### src/rtl/uart_pkg.sv
// Shared types and helpers for the UART receive path.
package uart_pkg;

  typedef enum logic [1:0] {
    NONE = 2'd0,
    EVEN = 2'd1,
    ODD  = 2'd2
  } parity_mode_t;

  typedef enum logic [2:0] {
    IDLE,
    START,
    DATA,
    PARITY,
    STOP
  } rx_state_t;

  function automatic int baud_clocks(input int clk_rate, input int baud_rate);
    return clk_rate / baud_rate;
  endfunction

endpackage

### src/rtl/sync_fifo.sv
// First-word-fall-through FIFO: a push is visible on dout the next cycle; pushes
// into a full FIFO are dropped unless a pop happens in the same cycle.
module sync_fifo #(
  parameter int WIDTH = 8,
  parameter int DEPTH = 4
) (
  input  logic                   clk,
  input  logic                   rst,
  input  logic                   push,
  input  logic                   pop,
  input  logic [WIDTH-1:0]       din,
  output logic [WIDTH-1:0]       dout,
  output logic                   empty,
  output logic                   full,
  output logic [$clog2(DEPTH):0] count
);

  localparam int AW = $clog2(DEPTH);

  logic [WIDTH-1:0] mem_q [DEPTH];
  logic [AW-1:0]    wr_q, wr_d;
  logic [AW-1:0]    rd_q, rd_d;
  logic [AW:0]      cnt_q, cnt_d;
  logic             do_push, do_pop;

  assign empty   = (cnt_q == '0);
  assign full    = (cnt_q == (AW+1)'(DEPTH));
  assign count   = cnt_q;
  assign dout    = mem_q[rd_q];
  assign do_pop  = pop && !empty;
  assign do_push = push && (!full || do_pop);

  always_comb begin
    wr_d  = wr_q;
    rd_d  = rd_q;
    cnt_d = cnt_q;
    if (do_push) wr_d = wr_q + AW'(1);
    if (do_pop)  rd_d = rd_q + AW'(1);
    if (do_push && !do_pop)      cnt_d = cnt_q + (AW+1)'(1);
    else if (!do_push && do_pop) cnt_d = cnt_q - (AW+1)'(1);
  end

  always_ff @(posedge clk or posedge rst) begin
    if (rst) begin
      for (int i = 0; i < DEPTH; i++) mem_q[i] <= '0;
      wr_q  <= '0;
      rd_q  <= '0;
      cnt_q <= '0;
    end else begin
      if (do_push) mem_q[wr_q] <= din;
      wr_q  <= wr_d;
      rd_q  <= rd_d;
      cnt_q <= cnt_d;
    end
  end

endmodule

### src/rtl/uart_rx_fifo.sv
// UART receiver feeding a FWFT FIFO; a word appears on dout the cycle after its stop
// sample. A full FIFO drops the incoming good frame and raises the sticky overrun flag.
module uart_rx_fifo
  import uart_pkg::*;
#(
  parameter int CLK_RATE    = 100_000_000,
  parameter int BAUD_RATE   = 115_200,
  parameter int DATA_BITS   = 8,
  parameter int PARITY_MODE = 1,
  parameter int FIFO_DEPTH  = 4
) (
  input  logic                          clk,
  input  logic                          rst,
  input  logic                          rx_in,
  input  logic                          rd_en,
  output logic [DATA_BITS-1:0]          dout,
  output logic                          empty,
  output logic                          full,
  output logic [$clog2(FIFO_DEPTH):0]   count,
  output logic                          parity_err,
  output logic                          framing_err,
  output logic                          overrun,
  input  logic                          err_clr,
  output logic                          busy
);

  localparam int BAUD_CLOCKS = baud_clocks(CLK_RATE, BAUD_RATE);
  localparam int CNT_W       = $clog2(BAUD_CLOCKS + 1);
  localparam int BIT_W       = $clog2(DATA_BITS);
  // Loads are one less than the interval because the sample happens on the zero count.
  localparam logic [CNT_W-1:0] HALF_LOAD = CNT_W'(BAUD_CLOCKS / 2 - 1);
  localparam logic [CNT_W-1:0] FULL_LOAD = CNT_W'(BAUD_CLOCKS - 1);
  localparam logic [BIT_W-1:0] LAST_BIT  = BIT_W'(DATA_BITS - 1);
  localparam parity_mode_t     PMODE     = parity_mode_t'(2'(PARITY_MODE));

  rx_state_t            state_q, state_d;
  logic                 sync1_q, sync2_q, prev_q;
  logic [CNT_W-1:0]     cnt_q, cnt_d;
  logic [BIT_W-1:0]     bit_q, bit_d;
  logic [DATA_BITS-1:0] shift_q, shift_d;
  logic                 par_ok_q, par_ok_d;
  logic                 pe_q, pe_d, fe_q, fe_d, ov_q, ov_d;
  logic                 pe_set, fe_set, ov_set;
  logic                 fifo_push, tick;

  always_ff @(posedge clk or posedge rst) begin
    if (rst) begin
      sync1_q  <= 1'b1;
      sync2_q  <= 1'b1;
      prev_q   <= 1'b1;
      state_q  <= IDLE;
      cnt_q    <= '0;
      bit_q    <= '0;
      shift_q  <= '0;
      par_ok_q <= 1'b1;
      pe_q     <= 1'b0;
      fe_q     <= 1'b0;
      ov_q     <= 1'b0;
    end else begin
      sync1_q  <= rx_in;
      sync2_q  <= sync1_q;
      prev_q   <= sync2_q;
      state_q  <= state_d;
      cnt_q    <= cnt_d;
      bit_q    <= bit_d;
      shift_q  <= shift_d;
      par_ok_q <= par_ok_d;
      pe_q     <= pe_d;
      fe_q     <= fe_d;
      ov_q     <= ov_d;
    end
  end

  assign tick = (cnt_q == '0);

  always_comb begin
    state_d   = state_q;
    cnt_d     = cnt_q;
    bit_d     = bit_q;
    shift_d   = shift_q;
    par_ok_d  = par_ok_q;
    fifo_push = 1'b0;
    pe_set    = 1'b0;
    fe_set    = 1'b0;
    ov_set    = 1'b0;
    unique case (state_q)
      IDLE: begin
        if (prev_q && !sync2_q) begin
          state_d = START;
          cnt_d   = HALF_LOAD;
        end
      end
      START: begin
        if (!tick) begin
          cnt_d = cnt_q - CNT_W'(1);
        end else if (!sync2_q) begin
          state_d  = DATA;
          cnt_d    = FULL_LOAD;
          bit_d    = '0;
          par_ok_d = 1'b1;
        end else begin
          state_d = IDLE;
        end
      end
      DATA: begin
        if (!tick) begin
          cnt_d = cnt_q - CNT_W'(1);
        end else begin
          shift_d = {sync2_q, shift_q[DATA_BITS-1:1]};
          cnt_d   = FULL_LOAD;
          if (bit_q == LAST_BIT) state_d = (PMODE == NONE) ? STOP : PARITY;
          else                   bit_d   = bit_q + BIT_W'(1);
        end
      end
      PARITY: begin
        if (!tick) begin
          cnt_d = cnt_q - CNT_W'(1);
        end else begin
          par_ok_d = (PMODE == ODD) ? ((^shift_q) != sync2_q) : ((^shift_q) == sync2_q);
          cnt_d    = FULL_LOAD;
          state_d  = STOP;
        end
      end
      STOP: begin
        if (!tick) begin
          cnt_d = cnt_q - CNT_W'(1);
        end else begin
          state_d = IDLE;
          if (!sync2_q)              fe_set    = 1'b1;
          else if (!par_ok_q)        pe_set    = 1'b1;
          else if (full && !rd_en)   ov_set    = 1'b1;
          else                       fifo_push = 1'b1;
        end
      end
      default: state_d = IDLE;
    endcase
  end

  // A same-cycle error set wins over err_clr.
  assign pe_d = pe_set | (pe_q & ~err_clr);
  assign fe_d = fe_set | (fe_q & ~err_clr);
  assign ov_d = ov_set | (ov_q & ~err_clr);

  assign parity_err  = pe_q;
  assign framing_err = fe_q;
  assign overrun     = ov_q;
  assign busy        = (state_q != IDLE);

  sync_fifo #(
    .WIDTH (DATA_BITS),
    .DEPTH (FIFO_DEPTH)
  ) u_fifo (
    .clk   (clk),
    .rst   (rst),
    .push  (fifo_push),
    .pop   (rd_en),
    .din   (shift_q),
    .dout  (dout),
    .empty (empty),
    .full  (full),
    .count (count)
  );

endmodule

### config.mk
export PLATFORM = asap7
export DESIGN_NAME = uart_rx_fifo
export DESIGN_NICKNAME = d
export VERILOG_FILES = /design/src/rtl/uart_pkg.sv /design/src/rtl/sync_fifo.sv /design/src/rtl/uart_rx_fifo.sv
export SDC_FILE = /design/constraint.sdc
export NUM_CORES = 1
export LEC_CHECK = 0
export BUFFER_PORTS_ARGS = -buffer_cell BUFx2_ASAP7_75t_R
export CORE_MARGIN = 1.5
export CORE_UTILIZATION = 35
export CORNER = BC
export CTS_CLUSTER_DIAMETER = 20
export CTS_CLUSTER_SIZE = 24
export DETAILED_ROUTE_END_ITERATION = 12
export GPL_TIMING_DRIVEN = 0
export PLACE_DENSITY = 0.65
export SYNTH_ARGS = -nofsm -noshare
export SYNTH_HDL_FRONTEND = slang
export SYNTH_HIERARCHICAL = 1
export SYNTH_MINIMUM_KEEP_SIZE = 0
export SYNTH_SLANG_ARGS = --single-unit
### constraint.sdc
# times in ps, capacitances in fF
create_clock -name clk -period 290 [get_ports clk]
set_clock_uncertainty 5 [all_clocks]
set_input_delay 43.5 -clock clk [delete_from_list [all_inputs] [get_ports clk]]
set_output_delay 43.5 -clock clk [all_outputs]
set_load 2 [all_outputs]
### asap7_excerpts/config.mk
# From asap7/config.mk (excerpt)
# A value set with ?= is a default, which the design's own settings replace.
export DONT_USE_CELLS          = *x1p*_ASAP7* *xp*_ASAP7*
export DONT_USE_CELLS          += SDF* ICG*
export IO_PLACER_H             ?= M4
export IO_PLACER_V             ?= M5
export MIN_ROUTING_LAYER       ?= M2
export MIN_CLK_ROUTING_LAYER   ?= M4
export MAX_ROUTING_LAYER       ?= M7
### asap7_excerpts/tech.lef
# From asap7/lef/asap7_tech_1x_201209.lef (excerpt)
LAYER M1
  TYPE ROUTING ;
  DIRECTION VERTICAL ;
  PITCH 0.036 ;
  WIDTH 0.018 ;
END M1
LAYER M2
  TYPE ROUTING ;
  DIRECTION HORIZONTAL ;
  WIDTH 0.018 ;
  PITCH 0.045 0.036 ;
END M2
LAYER M3
  TYPE ROUTING ;
  DIRECTION VERTICAL ;
  PITCH 0.036 ;
  WIDTH 0.018 ;
END M3
LAYER M4
  TYPE ROUTING ;
  DIRECTION HORIZONTAL ;
  PITCH 0.048 ;
  WIDTH 0.024 ;
END M4
LAYER M5
  TYPE ROUTING ;
  DIRECTION VERTICAL ;
  PITCH 0.048 ;
  WIDTH 0.024 ;
END M5
LAYER M6
  TYPE ROUTING ;
  DIRECTION HORIZONTAL ;
  PITCH 0.064 ;
  WIDTH 0.032 ;
END M6
LAYER M7
  TYPE ROUTING ;
  DIRECTION VERTICAL ;
  PITCH 0.064 ;
  WIDTH 0.032 ;
  TYPE ROUTING ;
  DIRECTION VERTICAL ;
END M7
# From asap7/lef/asap7sc7p5t_28_R_1x_220121a.lef (excerpt)
SITE asap7sc7p5t
  CLASS CORE ;
  SIZE 0.054 BY 0.270 ;
END asap7sc7p5t
### asap7_excerpts/setRC.tcl
# From asap7/setRC.tcl (excerpt)
# Resistance in kohm and capacitance in fF, per um of wire. Final timing uses extracted values instead.
set_layer_rc -layer M2 -resistance 4.62311E-02 -capacitance 1.84542E-01
set_layer_rc -layer M3 -resistance 3.63251E-02 -capacitance 1.53955E-01
set_layer_rc -layer M4 -resistance 2.03083E-02 -capacitance 1.89434E-01
set_layer_rc -layer M5 -resistance 1.93005E-02 -capacitance 1.71593E-01
set_layer_rc -layer M6 -resistance 1.18619E-02 -capacitance 1.76146E-01
set_layer_rc -layer M7 -resistance 1.25311E-02 -capacitance 1.47030E-01
set_wire_rc -signal -resistance 3.23151E-02 -capacitance 1.73323E-01
set_wire_rc -clock -resistance 5.13971E-02 -capacitance 1.44549E-01
### asap7_excerpts/cells.lib
/* Excerpt of the cell library that the flow read, with its values unchanged. It holds, for a
   selection of cell families, the type with the most instances after synthesis (run 1). Some cells
   of the worst setup path after layout (run 1) are included. Delay tables are given for some arcs
   of that path. Where several tables fit an arc's edges, the slowest sets its delay; tables that
   set no delay on this path are left out. All files have the units and conditions of the first.
   Other cells, attributes and tables are omitted. */
/* asap7/lib/NLDM/asap7sc7p5t_AO_RVT_FF_nldm_211120.lib.gz */
library (asap7sc7p5t_AO_RVT_FF_nldm_211120) {
  delay_model : table_lookup;
  capacitive_load_unit (1,ff);
  leakage_power_unit : "1pW";
  time_unit : "1ps";
  voltage_unit : "1V";
  input_threshold_pct_fall : 50;
  input_threshold_pct_rise : 50;
  nom_temperature : 0;
  nom_voltage : 0.77;
  output_threshold_pct_fall : 50;
  output_threshold_pct_rise : 50;
  slew_lower_threshold_pct_fall : 10;
  slew_lower_threshold_pct_rise : 10;
  slew_upper_threshold_pct_fall : 90;
  slew_upper_threshold_pct_rise : 90;
  operating_conditions (PVT_0P77V_0C) {
    process : 1;
    temperature : 0;
    voltage : 0.77;
  }
  lu_table_template (delay_template_7x7_x1) {
    variable_1 : input_net_transition;
    variable_2 : total_output_net_capacitance;
  }
  cell (AO211x2_ASAP7_75t_R) {
    area : 0.23328;
    pin (Y) {
      direction : output;
      function : "(A1 * A2) + (B) + (C)";
      timing () {
        related_pin : "B";
        timing_sense : positive_unate;
        timing_type : combinational;
        when : "(A1 * !A2 * !C)";
        cell_fall (delay_template_7x7_x1) {
          index_1 ("5, 10, 20, 40, 80, 160, 320");
          index_2 ("1.44, 2.88, 5.76, 11.52, 23.04, 46.08, 92.16");
          values ( \
            "16.9285, 19.4275, 23.552, 30.7974, 44.4207, 71.2358, 124.708", \
            "18.0711, 20.5558, 24.6892, 31.9429, 45.5718, 72.3801, 125.855", \
            "20.2656, 22.7499, 26.8783, 34.1288, 47.7602, 74.5676, 128.038", \
            "23.4845, 26.068, 30.3102, 37.6921, 51.4089, 78.2341, 131.708", \
            "27.9605, 30.6583, 35.0257, 42.4857, 56.2985, 83.2454, 136.735", \
            "33.8668, 36.775, 41.416, 49.009, 62.8601, 89.8227, 143.475", \
            "40.912, 44.2799, 49.3465, 57.3571, 71.4281, 98.2404, 151.832" \
          );
        }
      }
    }
    pin (A1) {
      direction : input;
      capacitance : 0.99904;
      rise_capacitance : 0.983469;
      fall_capacitance : 0.99904;
    }
    pin (A2) {
      direction : input;
      capacitance : 0.946684;
      rise_capacitance : 0.937693;
      fall_capacitance : 0.946684;
    }
    pin (B) {
      direction : input;
      capacitance : 0.903784;
      rise_capacitance : 0.888468;
      fall_capacitance : 0.903784;
    }
    pin (C) {
      direction : input;
      capacitance : 0.944065;
      rise_capacitance : 0.944065;
      fall_capacitance : 0.942056;
    }
  }
}
/* asap7/lib/NLDM/asap7sc7p5t_INVBUF_RVT_FF_nldm_220122.lib.gz */
library (asap7sc7p5t_INVBUF_RVT_FF_nldm_211120) {
  lu_table_template (delay_template_7x7_x1) {
    variable_1 : input_net_transition;
    variable_2 : total_output_net_capacitance;
  }
  cell (BUFx6f_ASAP7_75t_R) {
    area : 0.1458;
    pin (Y) {
      direction : output;
      function : "A";
      timing () {
        related_pin : "A";
        timing_sense : positive_unate;
        timing_type : combinational;
        cell_rise (delay_template_7x7_x1) {
          index_1 ("5, 10, 20, 40, 80, 160, 320");
          index_2 ("2.88, 5.76, 11.52, 23.04, 46.08, 92.16, 184.32");
          values ( \
            "11.1796, 12.8783, 15.8158, 21.211, 31.6714, 52.4367, 93.878", \
            "12.7552, 14.4453, 17.3573, 22.7503, 33.1754, 54.0266, 95.4381", \
            "15.2904, 17.0001, 19.9247, 25.3504, 35.7968, 56.5456, 97.9057", \
            "18.7636, 20.5212, 23.5191, 28.9429, 39.4394, 60.216, 101.649", \
            "23.2679, 25.1298, 28.2278, 33.6601, 44.03, 64.9119, 106.453", \
            "28.7549, 30.8306, 34.1025, 39.6278, 50.11, 70.8639, 112.367", \
            "34.8474, 37.2272, 40.9109, 46.8083, 57.3144, 77.7961, 119.399" \
          );
        }
      }
    }
    pin (A) {
      direction : input;
      capacitance : 1.33316;
      rise_capacitance : 1.33316;
      fall_capacitance : 1.32962;
    }
  }
  cell (INVx1_ASAP7_75t_R) {
    area : 0.04374;
    leakage_power () {
      value : 32.6162;
    }
    pin (Y) {
      direction : output;
      function : "!A";
    }
    pin (A) {
      direction : input;
      capacitance : 0.683716;
      rise_capacitance : 0.683678;
      fall_capacitance : 0.683716;
    }
  }
}
/* asap7/lib/NLDM/asap7sc7p5t_OA_RVT_FF_nldm_211120.lib.gz */
library (asap7sc7p5t_OA_RVT_FF_nldm_211120) {
  cell (OA21x2_ASAP7_75t_R) {
    area : 0.10206;
    leakage_power () {
      value : 118.393;
    }
    pin (Y) {
      direction : output;
      function : "(A1 * B) + (A2 * B)";
    }
    pin (A1) {
      direction : input;
      capacitance : 0.618357;
      rise_capacitance : 0.61012;
      fall_capacitance : 0.618357;
    }
    pin (A2) {
      direction : input;
      capacitance : 0.64849;
      rise_capacitance : 0.64849;
      fall_capacitance : 0.648421;
    }
    pin (B) {
      direction : input;
      capacitance : 0.636321;
      rise_capacitance : 0.636321;
      fall_capacitance : 0.629252;
    }
  }
}
/* asap7/lib/NLDM/asap7sc7p5t_SIMPLE_RVT_FF_nldm_211120.lib.gz */
library (asap7sc7p5t_SIMPLE_RVT_FF_nldm_250407) {
  lu_table_template (delay_template_7x7) {
    variable_1 : input_net_transition;
    variable_2 : total_output_net_capacitance;
  }
  cell (NAND2x1_ASAP7_75t_R) {
    area : 0.08748;
    cell_leakage_power : 73.0228;
    leakage_power () {
      value : 73.0228;
    }
    pin (Y) {
      direction : output;
      function : "(!A) + (!B)";
    }
    pin (A) {
      direction : input;
      capacitance : 1.07898;
      rise_capacitance : 1.07898;
      fall_capacitance : 1.04531;
    }
    pin (B) {
      direction : input;
      capacitance : 1.08055;
      rise_capacitance : 1.07894;
      fall_capacitance : 1.08055;
    }
  }
  cell (OR5x1_ASAP7_75t_R) {
    area : 0.11664;
    pin (Y) {
      direction : output;
      function : "(A) + (B) + (C) + (D) + (E)";
      timing () {
        related_pin : "B";
        timing_sense : positive_unate;
        timing_type : combinational;
        cell_fall (delay_template_7x7) {
          index_1 ("5, 10, 20, 40, 80, 160, 320");
          index_2 ("0.72, 1.44, 2.88, 5.76, 11.52, 23.04, 46.08");
          values ( \
            "27.619, 30.7983, 35.9428, 44.4365, 59.1657, 86.4458, 139.865", \
            "28.5754, 31.7457, 36.8997, 45.3924, 60.125, 87.4072, 140.828", \
            "30.6456, 33.8186, 38.9584, 47.469, 62.2066, 89.4968, 142.914", \
            "34.6986, 37.9151, 43.0967, 51.6327, 66.4131, 93.7311, 147.138", \
            "40.9411, 44.2135, 49.5397, 58.2588, 73.3213, 100.796, 154.209", \
            "51.028, 54.4637, 59.9284, 68.7626, 83.8118, 111.597, 165.28", \
            "67.393, 71.1619, 77.0051, 86.16, 101.471, 129.184, 182.915" \
          );
        }
      }
    }
    pin (A) {
      direction : input;
      capacitance : 0.56734;
      rise_capacitance : 0.56734;
      fall_capacitance : 0.565436;
    }
    pin (B) {
      direction : input;
      capacitance : 0.522478;
      rise_capacitance : 0.511084;
      fall_capacitance : 0.522478;
    }
    pin (C) {
      direction : input;
      capacitance : 0.520474;
      rise_capacitance : 0.508527;
      fall_capacitance : 0.520474;
    }
    pin (D) {
      direction : input;
      capacitance : 0.52088;
      rise_capacitance : 0.508005;
      fall_capacitance : 0.52088;
    }
    pin (E) {
      direction : input;
      capacitance : 0.561649;
      rise_capacitance : 0.547954;
      fall_capacitance : 0.561649;
    }
  }
}
/* asap7/lib/NLDM/asap7sc7p5t_SEQ_RVT_FF_nldm_220123.lib */
library (asap7sc7p5t_SEQ_RVT_FF_nldm_220123) {
  cell (DFFASRHQNx1_ASAP7_75t_R) {
    area : 0.37908;
    leakage_power () {
      value : 190.671;
    }
    pin (QN) {
      direction : output;
      function : "IQN";
    }
    pin (CLK) {
      direction : input;
      capacitance : 0.503152;
      rise_capacitance : 0.503152;
      fall_capacitance : 0.502958;
    }
    pin (D) {
      direction : input;
      capacitance : 0.623429;
      rise_capacitance : 0.623429;
      fall_capacitance : 0.620511;
    }
    pin (RESETN) {
      direction : input;
      capacitance : 0.802909;
      rise_capacitance : 0.802909;
      fall_capacitance : 0.800303;
    }
    pin (SETN) {
      direction : input;
      capacitance : 1.16446;
      rise_capacitance : 1.16211;
      fall_capacitance : 1.16446;
    }
    ff (IQN,IQNN) {
      clear : "!SETN";
      clocked_on : "CLK";
      next_state : "!D";
      preset : "!RESETN";
    }
  }
}
=== After elaboration in Yosys (flattened, before gate mapping) ===
Index checks and enable logic that the tools add are counted.

* Register bits after elaboration: 70
* Input bits: 5
* Output and inout port bits: 17
* Logic and storage cells: 130

* Add/subtract/negate cells: 6
* $lt $le $gt $ge: 3
* Equality and inequality tests: 17
* Muxes and demuxes: 48
* Bitwise operators: 9
* Reduce and logical (&&, ||, !) cells: 29

{| class="wikitable"
|+ Operators by type and width
! cell !! number
|-
| $mux 10 || 5
|-
| $pmux 10 s4 || 1
|-
| $mux 3 || 12
|-
| $bwmux 32 || 1
|-
| $mux 8 || 3
|-
| $mux 1 || 20
|-
| $ne 2x2->1 const B || 9
|-
| $bmux 8 s2 || 1
|-
| $demux 8 s2 || 1
|-
| $pmux 3 s5 || 1
|-
| $logic_not 10->1 || 1
|-
| $sub 10x1->10 const B || 1
|-
| $eq 3x3->1 const B || 3
|-
| $reduce_and 4->1 || 2
|-
| $reduce_xor 8->1 || 1
|-
| $logic_and 1x1->1 || 7
|-
| $add 3x1->3 const B || 2
|-
| $eq 3x2->1 const B || 2
|-
| $ge 3x3->1 const B || 2
|-
| $logic_not 1->1 || 6
|-
| $logic_not 3->1 || 2
|-
| $not 2->3 || 2
|-
| $pmux 3 s2 || 1
|-
| $reduce_and 6->1 || 1
|-
| other kinds (18) || 25
|}

=== Longest topological paths before layout ===
Gate-level depths: netlist (run 1).

* Word-level depth: 12
* Gate-level depth with buffers: 12
* Gate-level depth less buffers: 8

=== By module ===
The synthesis (run 1) kept the hierarchy.

{| class="wikitable"
|+ By module, submodules not included
! module !! instances !! cells an instance !! area an instance (µm²) !! seq. area each (µm²)
|-
| sync_fifo || 1 || 214 || 30.924 || 14.784
|-
| uart_rx_fifo || 1 || 178 || 26.215 || 11.751
|}

=== Least setup slack after synthesis (run 1) ===
No wires, ideal clock.

* Path kind: register to register
* Start point: register cnt_q[3]
* End point: register u_fifo/mem_q[7] in the netlist's numbering
* Setup time: 14.7 ps
* Arrival: 276.5 ps
* Slack: -6.2 ps
* Cell stages (with the launch flop): 11
* Path buffers: 2
* Period minus slack after synthesis: 296.2 ps
* Cells stage by stage: DFFASRHQNx1 -> AND5x2 -> NAND3x1 -> OR5x1 -> AOI21x1 -> BUFx3 -> INVx1 -> AO211x2 -> BUFx2 -> NAND2x1 -> OA21x2

* Word-level cells in the longest chain between the ends: 4

{| class="wikitable"
|+ Ends and longest elaborated chain
! what !! line !! source
|-
| from (decl) || uart_rx_fifo.sv:38 || <nowiki>logic [CNT_W-1:0] cnt_q, cnt_d;</nowiki>
|-
| from (signal assigned) || uart_rx_fifo.sv:64 || <nowiki>cnt_q <= cnt_d;</nowiki>
|-
| $logic_not 10->1 || uart_rx_fifo.sv:74 || <nowiki>assign tick = (cnt_q == '0);</nowiki>
|-
| $mux 1 || uart_rx_fifo.sv:125 || <nowiki>if (!tick) begin</nowiki>
|-
| $mux 1 || uart_rx_fifo.sv:86 || <nowiki>unique case (state_q)</nowiki>
|-
| via fifo_push || uart_rx_fifo.sv:44 || <nowiki>logic fifo_push, tick;</nowiki>
|-
| $logic_and 1x1->1 || sync_fifo.sv:31 || <nowiki>assign do_push = push && (!full || do_pop);</nowiki>
|-
| to (signal, indexed assignment) || sync_fifo.sv:50 || <nowiki>if (do_push) mem_q[wr_q] <= din;</nowiki>
|-
| to (decl) || sync_fifo.sv:20 || <nowiki>logic [WIDTH-1:0] mem_q [DEPTH];</nowiki>
|}

The timed path passes the listed nets, and every way through them passes these cells.
A chain may end at the register's enable or synchronous reset.

=== Worst setup path in the final report (run 1) ===
* Start point: register cnt_q[0]
* End point: register u_fifo/mem_q[7] in the netlist's numbering

Same word-level chain as after synthesis.

=== Cells and area after synthesis (run 1), for the excerpt's cell types ===
{| class="wikitable"
|+ Instances and area
! cell type !! number !! area (µm²)
|-
| DFFASRHQNx1 || 70 || 26.536
|-
| NAND2x1 || 54 || 4.724
|-
| INVx1 || 53 || 2.318
|-
| OA21x2 || 51 || 5.205
|-
| AO211x2 || 4 || 0.933
|-
| BUFx6f || 3 || 0.437
|-
| OR5x1 || 3 || 0.350
|-
| other types (31) || 154 || 16.636
|-
| total || 392 || 57.139
|}

=== Cell delays on the worst setup path of the routed design (run 1) ===
Loads are pin plus wire capacitance. Wire resistance can move a delay away from a plain table lookup.

* Path kind: register to register
* Clock arrival at the launching flip-flop: 46.6 ps

{| class="wikitable"
|+ Arc by arc
! cell type !! arc !! edges !! wire delay to the input (ps) !! input slew (ps) !! fanout !! output load (fF) !! arc delay (ps)
|-
| DFFASRHQNx1 || CLK -> QN || rise -> rise || 0.0 || 16.6 || 1 || 1.43 || 43.7
|-
| BUFx6f || A -> Y || rise -> rise || 0.1 || 18.2 || 6 || 6.03 || 16.4
|-
| AND5x2 || D -> Y || rise -> rise || 0.7 || 10.1 || 5 || 6.27 || 37.2
|-
| NAND3x2 || A -> Y || rise -> fall || 0.8 || 27.5 || 7 || 5.90 || 15.4
|-
| OR5x1 || B -> Y || fall -> fall || 0.4 || 22.5 || 2 || 2.28 || 37.2
|-
| AOI21x1 || B -> Y || fall -> rise || 0.3 || 20.5 || 1 || 0.76 || 11.6
|-
| BUFx3 || A -> Y || rise -> rise || 0.1 || 13.4 || 7 || 7.65 || 20.0
|-
| INVx2 || A -> Y || rise -> fall || 0.7 || 19.2 || 5 || 4.44 || 11.8
|-
| AO211x2 || B -> Y || fall -> fall || 0.3 || 16.1 || 2 || 2.02 || 20.3
|-
| BUFx3 || A -> Y || fall -> fall || 0.4 || 9.7 || 10 || 8.70 || 19.9
|-
| NAND2x1 || B -> Y || fall -> rise || 1.6 || 19.3 || 1 || 0.83 || 10.3
|-
| OA21x2 || B -> Y || rise -> rise || 0.1 || 13.6 || 1 || 0.75 || 16.6
|}

* Arrival: 312.5 ps
* Data required time: 319.1 ps
* Slack: 6.6 ps

==> out/metrics.csv, run 1 <==
stage;metric;value;unit
layout;Antenna diodes;0;
power;PwrDens;15070;nW/um2
setup_path;startpoint types;flop;
grt;Total GRT Usage;0.05321;
grt;first-pass GRT wire length;1725;um
die;Core ar.;158.3;um2
sta;maximum clock rate;3529;MHz
die;height of the die;15.78;um
synth;Adder-Cell Fraction of Synth Area;0;
sta;post-layout min period;283.4;ps
setup_path;type of destination of the critical path;flop;
setup_path;Worst EP arrival;312;ps
synth;simple-gate share of the synthesized area;0.1758;
min_path;Hold Path Class;in -> reg;
route;antenna-violating nets left;0;
synth;largest family of logic cells by synthesized area;compound AO/OA/AOI/OAI gates;
layout;fin util;0.4242;
layout;post-route cell area;67.14;um2
sta;fin crit share;0.9771;
synth;XOR/XNOR share of the synthesized area;0.04210;
min_path;Hold Path Origin;err_clr;
placement;Post-DP Area;64.47;um2
placement;Port Buffers;21;
clocking;number of CTS-inserted buffers;9;
layout;Nets;505;
setup_path;CP max stage cell;DFFASRHQNx1;
route;1st-iter DRT viols;102;
synth;ys async rst share;1.000;
grt;largest net degree at the start of global routing;40;
synth;Synth cell types;38;
grt;total gr overflow;0;
route;WL final;1046;um
synth;post-synthesis sequential area ratio;0.4644;
die;Top Ports;22;
setup_path;Critical Path, Cell by Cell;BUFx6f -> AND5x2 -> NAND3x2 -> OR5x1 -> AOI21x1 -> BUFx3 -> INVx2 -> AO211x2 -> BUFx3 -> NAND2x1 -> OA21x2;
die;FP Rows;46;
clocking;Worst-Skew Late Latency;48;ps
setup_path;worst reg-to-reg setup slack;7;ps
sta;final worst-path setup slack;6.628;ps
route;WL/cell;1.752;um
sta;Max Slew Vio Count;0;
min_path;Hold Path Depth;3;
grt;vias in the first global route;3534;
setup_path;Crit Path Class;reg -> reg;
min_path;Hold EP;overrun$_DFF_PP0_;
synth;Syn Inst Count;392;
synth;Compound-Gate Fraction of Synth Area;0.2462;
placement;placed cell count;573;
setup_path;CP max FO;10;
synth;Main synth FF type;DFFASRHQNx1;
die;Initial Utilization;0.3610;
run_status;outcome;finished clean;
synth;Synth warnings;33;
synth;Syn Area/Cell;0.1458;um2
sta;Worst Hold Slack;9.928;ps
die;Die Span X;15.78;um
placement;GPL Wtd Cong;0.5453;
clocking;Clock Sinks;70;
placement;DP Wirelength;738.5;um
sta;actual slew at the worst max-slew pin;255.9;ps
setup_path;R2R depth;11;
layout;share of layout cells above drive strength 1;0.3307;
layout;Synth-to-Final Area Change;17.50;%
clocking;CTS max path bufs;2;
clocking;H-tree depth;3;
route;drc violations;0;
die;die area;248.9;um2
layout;Non-Filler Instances;597;
route;via count;3852;
setup_path;Reg-to-Reg End;u_fifo/mem_q[7]$_DFFE_PP0P_;
synth;Yosys reg bits;70;
route;vias per inst;6.452;
setup_path;Critical Path RT;319;ps
sta;Max-slew headroom;0.2004;
setup_path;CP most frequent cell;BUFx3;
setup_path;R2R Path Start;cnt_q[0]$_DFFE_PP0P_;
clocking;Clock Root Buffer;BUFx4;
power;leakage power;36.84;nW
setup_path;Crit path largest cell delay;44;ps
power;Peak VDD IR;0.004006;V
synth;Cell Area, Synth;57.14;um2
route;drt first pass iters;4;
sta;Fin. Hold Viols;0;
clocking;CTS tree;done;
sta;Final setup viols;0;
clocking;clock-pin slew on the worst setup and hold paths;18;ps
placement;Place WS;-21.76;ps
run;max_cap viols;0;
==> cell usage after synthesis (all sizes together) (5+ instances only) <==
master	count	share of area
OAI21	8	0.016
AOI21	5	0.010
OA211	13	0.027
BUF	19	0.029
NAND2	55	0.085
DFFASRHQN	70	0.46
NOR2	6	0.012
AND3	10	0.016
OA21	51	0.091
OR3	8	0.012
XNOR2	11	0.031
OR4	6	0.011
AO21	36	0.055
INV	53	0.041
AND2	6	0.010
==> what timing repair did <==
action,CTS,global route
resized for setup,4,0
setup buffers,3,3
pin swaps,2,1
setup endpoints to repair,15,28
hold endpoints to repair,4,0
hold buffers,3,0
cloned,0,1
==> layout by cell type (no fill, tap or decap), drive strengths merged, types with 2 or more instances in the layout <==
cell and n:
DFFASRHQN 70, TIEHI 70, INV 59, BUF 57, NAND2 55, OA21 51
AO21 36, OA211 13, XNOR2 11, AND3 10, OAI21 8, OR3 8
OR4 6, AND2 6, NOR2 6, AOI21 5, AO211 5, OR2 4
XOR2 4, AOI22 4, OAI22 3, OR5 3, AOI211 2, AO32 2
AND5 2, NAND3 2
==> kinds of logic after synthesis <==
kind of cell | after synthesis
compound gates | 129
simple gates | 104
buf+inv | 72
xor+xnor | 15
other cells | 2
flops | 70
==> cell type report <==
class / instances / area (um2)
clock buffer: 10 / 1.094
sequential: 70 / 26.54
fill: 768 / 91.14
tie: 70 / 3.062
tap: 92 / 2.683
buffer: 17 / 1.604
inverter: 53 / 2.333
clock inverter: 6 / 0.5395
multi-input combinational: 249 / 26.90
timing repair buffer: 30 / 2.391
==> where the power goes <==
part	total, mW	switching, mW	internal (mW)	leakage (nW)
Clock	0.249	0.146	0.104	1.24
Combinational	0.437	0.237	0.200	27.8
Sequential	0.325	0.0320	0.293	7.76
==> critical path, delay by kind of cell (launching register included) <==
family,cells,cell delay [ps]
AOI/OAI and AO/OA,3,48
and+or+nand+nor,4,100
DFF,1,44
buffers and inverters,4,68
==> worst max-delay path by stage <==
stage                                     from                            to  slack, ps  cells past startpoint
after floorplan           cnt_q[0]$_DFFE_PP0P_  u_fifo/mem_q[16]$_DFFE_PP0P_          4                     10
after global placement    cnt_q[0]$_DFFE_PP0P_  u_fifo/mem_q[18]$_DFFE_PP0P_        -19                     10
after detailed placement  cnt_q[0]$_DFFE_PP0P_  u_fifo/mem_q[19]$_DFFE_PP0P_        -22                     10
after CTS                 cnt_q[0]$_DFFE_PP0P_   u_fifo/mem_q[7]$_DFFE_PP0P_          6                     11
after global routing      cnt_q[0]$_DFFE_PP0P_   u_fifo/mem_q[7]$_DFFE_PP0P_      -0.09                     11
final                     cnt_q[0]$_DFFE_PP0P_   u_fifo/mem_q[7]$_DFFE_PP0P_          7                     11
==> registers in the layout (all words and copies together) (netlist names), 2 cells and up <==
register,cells
bit_q,3
cnt_q,10
shift_q,8
state_q,3
u_fifo/count,3
u_fifo/mem_q,32
u_fifo/rd_q,2
u_fifo/wr_q,2
==> layer usage <==
layer / part of all wire / routed length [um] / GRT usage
M5: 0.026 / 27 / 0.01590
M4: 0.063 / 66 / 0.01853
M3: 0.52 / 545 / 0.1081
M2: 0.39 / 406 / 0.1170
M7: 0 / 0 / 0
M6: 0 / 0 / 0
==> metrics by stage <==
stage	setup TNS (ps)	power (mW)
floorplan	0	0.6927
global placement	-206.8	0.7682
detailed placement	-240.6	0.7699
CTS	0	1.018
global route	-0.09087	1.052
finish	0	1.012
(Power assumes the default switching activity.)
==> inputs of run 2 (changes only) <==
--- a/config.mk
+++ b/config.mk
@@ -13,7 +13,8 @@
 export CTS_CLUSTER_SIZE = 24
 export DETAILED_ROUTE_END_ITERATION = 12
 export GPL_TIMING_DRIVEN = 0
-export PLACE_DENSITY = 0.65
+export PLACE_DENSITY = 0.64
+export SKIP_CTS_REPAIR_TIMING = 1
 export SYNTH_ARGS = -nofsm -noshare
 export SYNTH_HDL_FRONTEND = slang
 export SYNTH_HIERARCHICAL = 1
==> constraint.sdc (replaced) <==
# times in ps, capacitances in fF
create_clock -name clk -period 280 [get_ports clk]
set_clock_uncertainty 5 [all_clocks]
set_input_delay 28 -clock clk [delete_from_list [all_inputs] [get_ports clk]]
set_output_delay 28 -clock clk [all_outputs]
set_load 2 [all_outputs]
==> out/metrics.csv, run 2 (same netlist as run 1, synthesis figures left out) <==
stage;metric;value;unit;change
clocking;CTS max path bufs;2;;unchanged
route;Top Layer Used;M5;;
setup_path;Worst EP arrival;301;ps;-12 ps
placement;DP Wirelength;743.3;um;+0.65%
placement;GPL Wtd Cong;0.5659;;+3.8%
setup_path;Reg-to-Reg End;u_fifo/mem_q[24]$_DFFE_PP0P_;;
clocking;Clock Root Buffer;BUFx4;;
setup_path;R2R Path Start;cnt_q[0]$_DFFE_PP0P_;;
clocking;H-tree depth;3;;unchanged
sta;Fin. Hold Viols;0;;unchanged
route;WL/cell;1.729;um;-1.3%
die;Top Ports;22;;unchanged
die;height of the die;15.78;um;unchanged
die;Core ar.;158.3;um2;unchanged
route;Routed M2 length;422;um;+3.9%
die;FP Rows;46;;unchanged
sta;Max-slew headroom;0.2062;;+0.005856
die;Initial Utilization;0.3610;;unchanged
grt;first-pass GRT wire length;1716;um;-0.52%
route;WL final;1072;um;+2.5%
sta;setup_tns;0;ps;unchanged
power;PwrDens;15900;nW/um2;+5.5%
route;drt first pass iters;4;;unchanged
route;1st-iter DRT viols;94;;-7.8%
sta;post-layout min period;272.0;ps;-11.39 ps
route;M4 wire len;66;um;unchanged
run_status;outcome;finished clean;;
setup_path;Critical Path, Cell by Cell;BUFx6f -> AND5x2 -> NAND3x2 -> OR5x1 -> AOI21x1 -> BUFx6f -> NAND3x1 -> AO21x1 -> BUFx6f -> BUFx6f -> NAND2x1 -> OA21x2;;
placement;Port Buffers;21;;unchanged
sta;maximum clock rate;3677;MHz;+4.2%
min_path;Hold EP;framing_err$_DFF_PP0_;;
sta;fin crit share;0.9713;;-0.005797
setup_path;type of destination of the critical path;flop;;
layout;Antenna diodes;0;;unchanged
route;antenna-violating nets left;0;;unchanged
setup_path;Crit path largest cell delay;44;ps;about the same
clocking;Clock Sinks;70;;unchanged
route;vias per inst;6.334;;-1.8%
sta;actual slew at the worst max-slew pin;254.0;ps;-1.874 ps
clocking;Worst-Skew Late Latency;47;ps;about the same
grt;Total GRT Usage;0.05369;;+0.0004843
min_path;Hold Path Depth;4;;+1
placement;Post-DP Area;64.56;um2;+0.14%
min_path;Hold Path Origin;err_clr;;
grt;total gr overflow;0;;unchanged
setup_path;Critical Path RT;309;ps;-10 ps
sta;Worst Hold Slack;7.028;ps;-2.900 ps
layout;max reg flops;32;;unchanged
setup_path;startpoint types;flop;;
layout;Largest Register;u_fifo/mem_q;;
die;Die Span X;15.78;um;unchanged
layout;top flop regs;u_fifo/mem_q: 32 flops, cnt_q: 10 flops, shift_q: 8 flops;;
route;M3 WL;557;um;+2.2%
route;via count;3927;;+1.9%
clocking;clock-pin slew on the worst setup and hold paths;18;ps;about the same
sta;Max Slew Vio Count;0;;unchanged
layout;post-route cell area;69.50;um2;+3.5%
setup_path;worst reg-to-reg setup slack;8;ps;about the same
layout;Synth-to-Final Area Change;21.64;%;
setup_path;worst setup path startpoint;cnt_q[0]$_DFFE_PP0P_;;
clocking;CTS tree;done;;
setup_path;Crit Path Class;reg -> reg;;
grt;largest net degree at the start of global routing;40;;unchanged
sta;Final setup viols;0;;unchanged
layout;Nets;529;;+4.8%
run;max_cap viols;0;;unchanged
route;drc violations;0;;unchanged
placement;Place WS;-18.63;ps;+3.132 ps
layout;share of layout cells above drive strength 1;0.3580;;+0.02726
power;Peak VDD IR;0.003711;V;-7.4%
setup_path;CP most frequent cell;BUFx6f;;
layout;commonest cells after routing, fill and taps aside;70 x DFFASRHQNx1, 70 x TIEHIx1, 54 x NAND2x1;;
setup_path;R2R depth;12;;+1
clocking;number of CTS-inserted buffers;9;;unchanged
grt;vias in the first global route;3487;;-1.3%
setup_path;CP max stage cell;DFFASRHQNx1;;
power;leakage power;40.54;nW;+10%
die;die area;248.9;um2;unchanged
sta;RSZ-0062 raised after global routing;no;;
min_path;Hold Path Class;in -> reg;;
setup_path;CP max FO;8;;-2
sta;final worst-path setup slack;8.022;ps;+1.395 ps
[run 2: cell types whose count changed in the layout (fill, tap and decap cells not counted), moves of 2 or more]
cell	change
BUFx3	+18
INVx3	-2
BUFx2	+3
BUFx12	+3
INVx5	-2
BUFx6f	+3
[run 2: final cells by class]
cell class	instances	area, um2
tie	70	3.062
inverter	53	2.333
sequential	70	26.54
buffer	19	1.983
multi-input combinational	248	26.65
fill	772	88.78
tap	92	2.683
timing repair buffer	53	4.359
clock buffer	12	1.618
clock inverter	3	0.2770
[run 2: per-stage QoR]
step,power [mW],instances,utilization
2_1_floorplan,0.7174,460,-
3_3_place_gp,0.7941,573,0.4079
3_5_place_dp,0.7971,573,0.4079
4_1_cts,1.092,588,0.4199
5_1_grt,1.147,620,0.4391
6_report,1.105,620,0.4391
[run 2: worst max-delay path by stage]
| stage | to | slack [ps] | cells after the start |
|---|---|---|---|
| 6_report | u_fifo/mem_q[24]$_DFFE_PP0P_ | 8 | 12 |
| 5_1_grt | u_fifo/mem_q[31]$_DFFE_PP0P_ | 0.3 | 12 |
| 4_1_cts | u_fifo/mem_q[16]$_DFFE_PP0P_ | -21 | 10 |
| 3_5_place_dp | u_fifo/mem_q[19]$_DFFE_PP0P_ | -19 | 10 |
| 3_3_place_gp | u_fifo/mem_q[8]$_DFFE_PP0P_ | -17 | 11 |
| 2_1_floorplan | u_fifo/mem_q[31]$_DFFE_PP0P_ | 1 | 12 |
[run 2: critical path: cells and delay by family, from the launching register on]
kind	cells	cell delay, ps
AOI/OAI and AO/OA	3	49
buffers and inverters	4	60
DFF	1	44
and+or+nand+nor	5	97
[run 2: report_power, final]
part	switching, mW	total [mW]	internal, mW	leakage, nW
clock network	0.141	0.297	0.156	1.58
logic	0.251	0.472	0.221	31.2
registers	0.0322	0.336	0.304	7.76
[run 2: metal layers]
metal	track usage	up-vias
M3	0.1105	172
M7	0	-
M6	0	0
M4	0.01663	29
M5	0.01459	0
M1	-	1507
M2	0.1195	2219
